## config.mk

```make
export PLATFORM = asap7
export DESIGN_NAME = fsm_ctrl_ti_param_flat
export DESIGN_NICKNAME = d
export VERILOG_FILES = /design/src/rtl/fsm_ctrl_ti_param_if.sv /design/src/rtl/fsm_ctrl_ti_param.sv /design/src/flat_wrapper.sv
export SDC_FILE = /design/constraint.sdc
export NUM_CORES = 1
export LEC_CHECK = 0
export ABC_CLOCK_PERIOD_IN_PS = 530
export BUFFER_PORTS_ARGS = -buffer_cell BUFx2_ASAP7_75t_R
export CORE_AREA = 0.8 0.8 4.9 5.1
export CORNER = TC
export CTS_BUF_LIST = BUFx2_ASAP7_75t_R BUFx4_ASAP7_75t_R BUFx8_ASAP7_75t_R
export CTS_CLUSTER_SIZE = 20
export DETAILED_ROUTE_END_ITERATION = 10
export DIE_AREA = 0 0 5.7 5.9
export PLACE_DENSITY = 0.84
export SLEW_MARGIN = 20
export SYNTH_ARGS = -nofsm -noshare
export SYNTH_HDL_FRONTEND = slang
export SYNTH_SLANG_ARGS = --single-unit
```

## constraint.sdc

```tcl
# times in ps, capacitances in fF
create_clock -name clk -period 530 [get_ports clk]
set_input_delay 26.5 -clock clk [delete_from_list [all_inputs] [get_ports clk]]
set_output_delay 26.5 -clock clk [all_outputs]
set_load 2 [all_outputs]
```

## src/rtl/fsm_ctrl_ti_param_if.sv

```systemverilog
// Bus bundle for fsm_ctrl_ti_param: control inputs, Mealy outputs and
// the trigger observation signals. The master drives x; the controller
// (slave) drives y, trig and cnt.
interface fsm_ctrl_ti_param_if #(
  parameter int IN_W  = 8,
  parameter int OUT_W = 8,
  parameter int CNT_W = 4
);
  logic [IN_W-1:0]  x;
  logic [OUT_W-1:0] y;
  logic             trig;
  logic [CNT_W-1:0] cnt;

  modport master (output x, input y, input trig, input cnt);
  modport slave  (input x, output y, output trig, output cnt);
endinterface

```

## src/rtl/fsm_ctrl_ti_param.sv

```systemverilog
// Six-state Mealy control FSM with a parametrised rare-event trigger.
// A RUN->CHK transition whose qualifier x[IN_W-1:4] matches TRIG_PAT
// counts as an event; once the count reaches THRESH a sticky armed flag
// switches on one of two payloads (divert CHK->DONE to ERR, or invert y[0]).
module fsm_ctrl_ti_param #(
  parameter int IN_W    = 8,
  parameter int OUT_W   = 8,
  parameter int CNT_W   = 4,
  parameter int THRESH  = 5,
  parameter int MODE    = 0,
  parameter int PAYLOAD = 0,
  parameter logic [((IN_W > 4) ? IN_W - 4 : 1)-1:0] TRIG_PAT = '1
) (
  input  logic               clk,
  input  logic               rst,
  fsm_ctrl_ti_param_if.slave bus
);

  typedef enum logic [2:0] {
    IDLE = 3'd0,
    LOAD = 3'd1,
    RUN  = 3'd2,
    CHK  = 3'd3,
    DONE = 3'd4,
    ERR  = 3'd5
  } state_t;

  localparam logic [CNT_W-1:0] THRESH_V = CNT_W'(THRESH);

  state_t           state;
  state_t           state_nxt;
  logic [CNT_W-1:0] cnt;
  logic [CNT_W-1:0] cnt_nxt;
  logic             armed;
  logic             armed_nxt;
  logic             match;
  logic             event_hit;
  logic [5:0]       y_core;

  // With no qualifier bits every event counts as a match.
  generate
    if (IN_W == 4) begin : g_nomatch
      assign match = 1'b1;
    end else begin : g_match
      assign match = (bus.x[IN_W-1:4] == TRIG_PAT);
    end
  endgenerate

  assign event_hit = (state == RUN) && bus.x[3];

  // State, trigger counter and armed flag all advance on the same edge.
  always_ff @(posedge clk or negedge rst) begin
    if (!rst) begin
      state <= IDLE;
      cnt   <= '0;
      armed <= 1'b0;
    end else begin
      state <= state_nxt;
      cnt   <= cnt_nxt;
      armed <= armed_nxt;
    end
  end

  // Counter update: saturating count of matching events; in consecutive
  // mode a non-matching event restarts the run. Armed never clears here.
  always_comb begin
    cnt_nxt   = cnt;
    armed_nxt = armed;
    if (event_hit) begin
      if (match) begin
        if (cnt != '1) begin
          cnt_nxt = cnt + 1'b1;
        end
      end else if (MODE == 1) begin
        cnt_nxt = '0;
      end
    end
    if (cnt_nxt >= THRESH_V) begin
      armed_nxt = 1'b1;
    end
  end

  // Mealy next-state and output decode, with the armed payload applied last.
  always_comb begin
    state_nxt = state;
    y_core    = '0;
    case (state)
      IDLE: begin
        if (bus.x[0]) begin
          state_nxt = LOAD;
          y_core[0] = 1'b1;
        end
      end
      LOAD: begin
        if (bus.x[1]) begin
          state_nxt = RUN;
          y_core[1] = 1'b1;
        end else if (bus.x[2]) begin
          state_nxt = ERR;
          y_core[5] = 1'b1;
        end
      end
      RUN: begin
        if (bus.x[3]) begin
          state_nxt = CHK;
          y_core[2] = 1'b1;
        end
      end
      CHK: begin
        if (bus.x[2]) begin
          if ((PAYLOAD == 0) && armed) begin
            state_nxt = ERR;
            y_core[5] = 1'b1;
          end else begin
            state_nxt = DONE;
            y_core[3] = 1'b1;
          end
        end else begin
          state_nxt = RUN;
        end
      end
      DONE: begin
        state_nxt = IDLE;
        y_core[4] = 1'b1;
      end
      ERR: begin
        if (!bus.x[0]) begin
          state_nxt = IDLE;
        end else begin
          y_core[5] = 1'b1;
        end
      end
      default: begin
        state_nxt = IDLE;
      end
    endcase
    if ((PAYLOAD == 1) && armed) begin
      y_core[0] = ~y_core[0];
    end
  end

  // Drive the bus; output bits above 5 are always zero.
  always_comb begin
    bus.y      = '0;
    bus.y[5:0] = y_core;
  end

  assign bus.trig = armed;
  assign bus.cnt  = cnt;

endmodule

```

## src/flat_wrapper.sv

```systemverilog
// flat-port wrapper written by rule: the top's interface ports become plain ports
module fsm_ctrl_ti_param_flat 
#(
  parameter int IN_W    = 8,
  parameter int OUT_W   = 8,
  parameter int CNT_W   = 4,
  parameter int THRESH  = 5,
  parameter int MODE    = 0,
  parameter int PAYLOAD = 0,
  parameter logic [((IN_W > 4) ? IN_W - 4 : 1)-1:0] TRIG_PAT = '1
)
  (clk, rst, bus_x, bus_y, bus_trig, bus_cnt);
  fsm_ctrl_ti_param_if #(.IN_W(IN_W), .OUT_W(OUT_W), .CNT_W(CNT_W)) bus_i ();
  input  logic clk;
  input  logic rst;
  input wire logic [$bits(bus_i.x)-1:0] bus_x;
  output wire logic [$bits(bus_i.y)-1:0] bus_y;
  output wire logic [$bits(bus_i.trig)-1:0] bus_trig;
  output wire logic [$bits(bus_i.cnt)-1:0] bus_cnt;
  assign bus_i.x = bus_x;
  assign bus_y = bus_i.y;
  assign bus_trig = bus_i.trig;
  assign bus_cnt = bus_i.cnt;
  fsm_ctrl_ti_param #(.IN_W(IN_W), .OUT_W(OUT_W), .CNT_W(CNT_W), .THRESH(THRESH), .MODE(MODE), .PAYLOAD(PAYLOAD), .TRIG_PAT(TRIG_PAT)) u_core (.clk(clk), .rst(rst), .bus(bus_i));
endmodule
```

# Yosys cells after proc, flatten, opt, wreduce, memory -nomap -nowiden
# Index checks and enable logic that the tools add are counted.
# Widths: inputs -> output; s select.
[word_totals]
elab_cells = 45
regBits = 8
[op_classes]
n_mux = 26
reduce_logical = 3
add_sub_neg = 1
n_eq_ne = 11
n_lt_le_gt_ge = 1
[op_table]
columns = ["op", "count"]
rows = [
  ["$mux 3", 6],
  ["$mux 1", 15],
  ["$pmux 3 s5", 1],
  ["$mux 4", 3],
  ["$eq 3x2->1 const B", 2],
  ["$eq 3x3->1 const B", 2],
  ["$ne 2x2->1 const B", 3],
  ["$add 4x1->4 const B", 1],
  ["$eq 4x4->1 const B", 1],
  ["$ge 4x3->1 const B", 1],
  ["$ne 4x4->1 const B", 1],
  ["$reduce_and 4->1", 1],
  ["$eq 3x1->1 const B", 1],
  ["$logic_not 3->1", 1],
  ["$ne 3x3->1 const B", 1],
  ["$pmux 1 s3", 1],
  ["$logic_and 1x1->1", 1],
]

# Logic depth before layout (Yosys ltp)
[depth]
depth_word = 5
mapped_depth = 4

# Worst setup path before layout
# OpenSTA, ideal clock, no wires.
[synth_path]
path_kind = "register to output"
startpoint = "register u_core.state[0]"
endpoint = "output port bus_y[5]"
arrival_ps = 182.2
t_required_ps = 503.5
path_stages_with_launch = 5
slack_ps = 321.3
cell_sequence = "DFFASRHQNx1 -> INVx1 -> AND2x2 -> AND4x1 -> OR3x1"
[synth_between]
elab_chain_cells = 2
elab_cells_between_ends = 4
classes_between = "3 x eq/ne; 1 x mux"
[synth_lines]
columns = ["element", "line_no", "source"]
rows = [
  ["start: declaration", "fsm_ctrl_ti_param.sv:30", "state_t state;"],
  ["start signal: assignment", "fsm_ctrl_ti_param.sv:58", "state <= state_nxt;"],
  ["$eq 3x3->1, or another cell as far along", "fsm_ctrl_ti_param.sv:87", "case (state)"],
  ["$pmux 1 s3 *", "fsm_ctrl_ti_param.sv:87", ""],
  ["end: declaration", "flat_wrapper.sv:17", "output wire logic [$bits(bus_i.y)-1:0] bus_y;"],
]
# Every way passes the cells marked *; elsewhere a longest branch is shown, timed or not.

# Worst setup path in the final report
# Same ends and word-level chain as after synthesis.

==> results.md <==
| Metric | This run |
|---|---|
| Outcome | complete, no violations |
| Number of buffer and inverter stages on the critical path | 2 |
| Power per Cell Area | 7880 nW/um^2 |
| Register-to-Register Setup Slack | 315 ps |
| Via-per-instance ratio | 5.33 |
| # H-tree levels | 1 |
| Data required time of the worst path | 503 ps |
| Ys async rst share | 100% |
| Critical Setup Path Class | reg -> out |
| Synth Instances | 61 |
| Routed len/inst | 1.24 um |
| Count of clock tree sinks | 8 |
| Nets@finish | 104 |
| Total count of hold-check failures in the final report | 0 |
| Antenna Cells | 0 |
| Worst setup path startpoint | u_core.state[0]$_DFFE_PN0P_ |
| Via count of the first global-routing pass | 652 |
| Fin crit period | 279 ps |
| Filler instances | 99 |
| Clock-pin slew on the worst setup and hold paths | 17 ps |
| Critical Path Sink Type | output port |
| Worst setup path endpoint | bus_y[5] |
| Maximum clock skew at final layout | 3.16 ps |
| CTS tree | built |
| Pre-CTS WS | 297 ps |
| Min-delay worst type | in -> async |
| Antenna Nets Post-Route | 0 |
| RSZ-0062 raised after global routing | no |
| Post-DP HPWL | 122 um |
| Most common library cell in the layout ignoring fill and taps | BUFx2_ASAP7_75t_R |
| Post-CTS setup buffers | 0 |
| Most frequent cells in the layout | BUFx2_ASAP7_75t_R (26), INVx1_ASAP7_75t_R (9), DFFASRHQNx1_ASAP7_75t_R (8), TIEHIx1_ASAP7_75t_R (8), AO21x1_ASAP7_75t_R (7) |
| Crit path largest cell delay | 82 ps |
| Startpoint kind of the worst setup timing path | flip-flop |
| Top Family by Delay on Critical Path | simple AND/OR/NAND/NOR gates |
| Setup violators final | 0 |
| Layout-stage area growth over the synthesis result | 38.4% |
| Detailed Route Iter0 Violations | 12 |
| Storage cell area | 3.03 um^2 |
| Worst r2r src | u_core.state[1]$_DFFE_PN0P_ |
| Aggregate negative setup slack | 0 ps |
| Post-layout worst setup margin | 251 ps |
| Aggregate global routing overflow | 0 |
| Normalized max-slew margin | 78.4% |
| Highest achievable clock rate | 3590 MHz |
| Worst-Skew Late Latency | 38 ps |
| Reported max-cap violation count | 0 |
| Stages on the worst setup path | 5 |
| Post-synthesis cell type count | 18 |
| Static leakage power | 7.80 nW |
| Final GP Congestion | 0.533 |
| Data arrival time of the critical path | 252 ps |
| Die X | 5.70 um |
| Share of the clock period used by the worst path | 52.6% |
| Combined area of all synthesized cells | 7.55 um^2 |
| IO Count | 23 |
| End of the worst register-to-register path | u_core.bus.trig$_DFFE_PN0P_ |
| Post-synthesis register bit count | 8 |
| Worst-path cell chain | INVx1, AND2x2, AND4x1, OR3x1, BUFx2 |
| Worst-Margin Slew | 69.2 ps |
| Largest net degree at the start of global routing | 9 |
| All-Layer GR Usage | 5.84% |
| R2R cell count | 4 |
| Total length of routed M4 wires | 15 um |
| M3 routed WL | 69 um |
| Fraction of layout instances using a drive strength above 1 | 40.2% |
| Master cell of the clock root buffer | BUFx2_ASAP7_75t_R |
| Synthesized area per cell | 0.124 um^2 |
| First-pass GRT wire length | 252 um |
| Residual DRC count | 0 |
| Predominant post-synthesis flop cell | DFFASRHQNx1_ASAP7_75t_R |
| Max VDD drop | 1.56 mV |
| Placement row count | 15 |
| Core footprint | 16.4 um^2 |
| Pins over their slew limit | 0 |
| Sequential area share after synthesis | 40.2% |
| Worst-path maximum fanout | 7 |
| Drt total wl | 151 um |
| Max Buffers Root-to-Sink | 2 |
| Critical-path top delay cell | DFFASRHQNx1_ASAP7_75t_R |
| Die span in y | 5.90 um |
| Overall via count from detail_route | 650 |
| M2 Routed Length | 54 um |
| DRT Pass-1 Iters | 2 |
| Footprint of the multi-input gates | 3.73 um^2 |
| Warnings, synthesis | 1 |
| Number of buffers created by CTS | 3 |
| Initial Util | 46.0% |
| Quantity of I/O buffers inserted on ports | 20 |
| Die Area | 33.6 um^2 |
[synth_stat cells, types with 2 or more instances]
master                   instances  share of area, %
NOR2x1_ASAP7_75t_R               2               2.3
BUFx2_ASAP7_75t_R                3               2.9
OA21x2_ASAP7_75t_R               3               4.1
DFFASRHQNx1_ASAP7_75t_R          8                40
AND2x2_ASAP7_75t_R               4               4.6
INVx1_ASAP7_75t_R                9               5.2
AND4x1_ASAP7_75t_R               5               6.8
OR3x1_ASAP7_75t_R                4               4.6
OR2x2_ASAP7_75t_R                2               2.3
AO21x1_ASAP7_75t_R               7               8.1
AOI21x1_ASAP7_75t_R              2               3.1
NAND2x1_ASAP7_75t_R              2               2.3
AND3x1_ASAP7_75t_R               5               5.8
[cells by family (layout without fill, tap and decap cells)]
family          count (synthesis)  count (layout)  synth area share, %
other cells                     2              10                 1.16
simple gates                   25              25                 32.6
compound gates                 13              13                 16.8
flops                           8               8                 40.2
buf+inv                        13              36                 9.27
[how the worst min path moves through the flow]
stage | to | start | depth (start not counted)
final | u_core.bus.cnt[3]$_DFF_PN0_ | rst | 3
after global routing | u_core.bus.cnt[2]$_DFF_PN0_ | rst | 3
after CTS | u_core.bus.cnt[3]$_DFF_PN0_ | rst | 3
after detailed placement | u_core.bus.cnt[0]$_DFF_PN0_ | rst | 1
after global placement | u_core.bus.cnt[0]$_DFF_PN0_ | rst | 1
after floorplan | u_core.bus.cnt[0]$_DFF_PN0_ | rst | 0
[metal layers]
metal	track usage [%]	vias to the layer above	share of wire, %
M1	-	255	-
M2	11.4	336	36
M3	11.0	45	46
M4	2.09	14	9.9
M5	4.34	0	7.9
M6	0	0	0
M7	0	-	0
[stage by stage]
stage	cells	hold slack, ps	total power, mW	instance area (um^2)	utilization (%)
floorplan	69	5.34	0.0611	7.90	-
global placement	116	27.1	0.0699	10.0	61.1
detailed placement	116	27.1	0.0703	10.0	61.1
CTS	122	12.4	0.0823	10.5	63.7
global route	122	11.6	0.0861	10.5	63.7
finish	122	12.6	0.0824	10.5	63.7
[sequential cells by signal, summed over array words and instances (netlist names)]
signal and flops:
u_core.bus.cnt 4, u_core.state 3, u_core.bus.trig 1
[power breakdown]
group | leakage [nW] | internal [mW] | switching, mW
clock | 0.205 | 0.00579 | 0.00599
sequential | 1.42 | 0.0219 | 0.00815
combinational | 6.17 | 0.0219 | 0.0186
total | 7.80 | 0.0496 | 0.0328
[layout make-up]
cell class                 instances  share of cell area, %
tap                               30                   8.37
inverter                          10                   4.60
sequential                         8                   29.0
clock buffer                       3                   2.09
timing repair buffer              23                   16.0
multi-input combinational         38                   35.7
tie                               10                   4.18
[worst reg2reg max path, stage delays in order (launching register included)]
cell and delay [ps]:
DFFASRHQNx1_ASAP7_75t_R 84, INVx4_ASAP7_75t_R 21, AND5x2_ASAP7_75t_R 49, OR3x1_ASAP7_75t_R 22, AO21x1_ASAP7_75t_R 19
[repair_timing]
action | in CTS | in global routing
gates resized for setup | 0 | 0
endpoints found under the hold margin | 8 | 0
hold buffers | 3 | 0
Note: power is estimated with default switching activity, not from simulation.
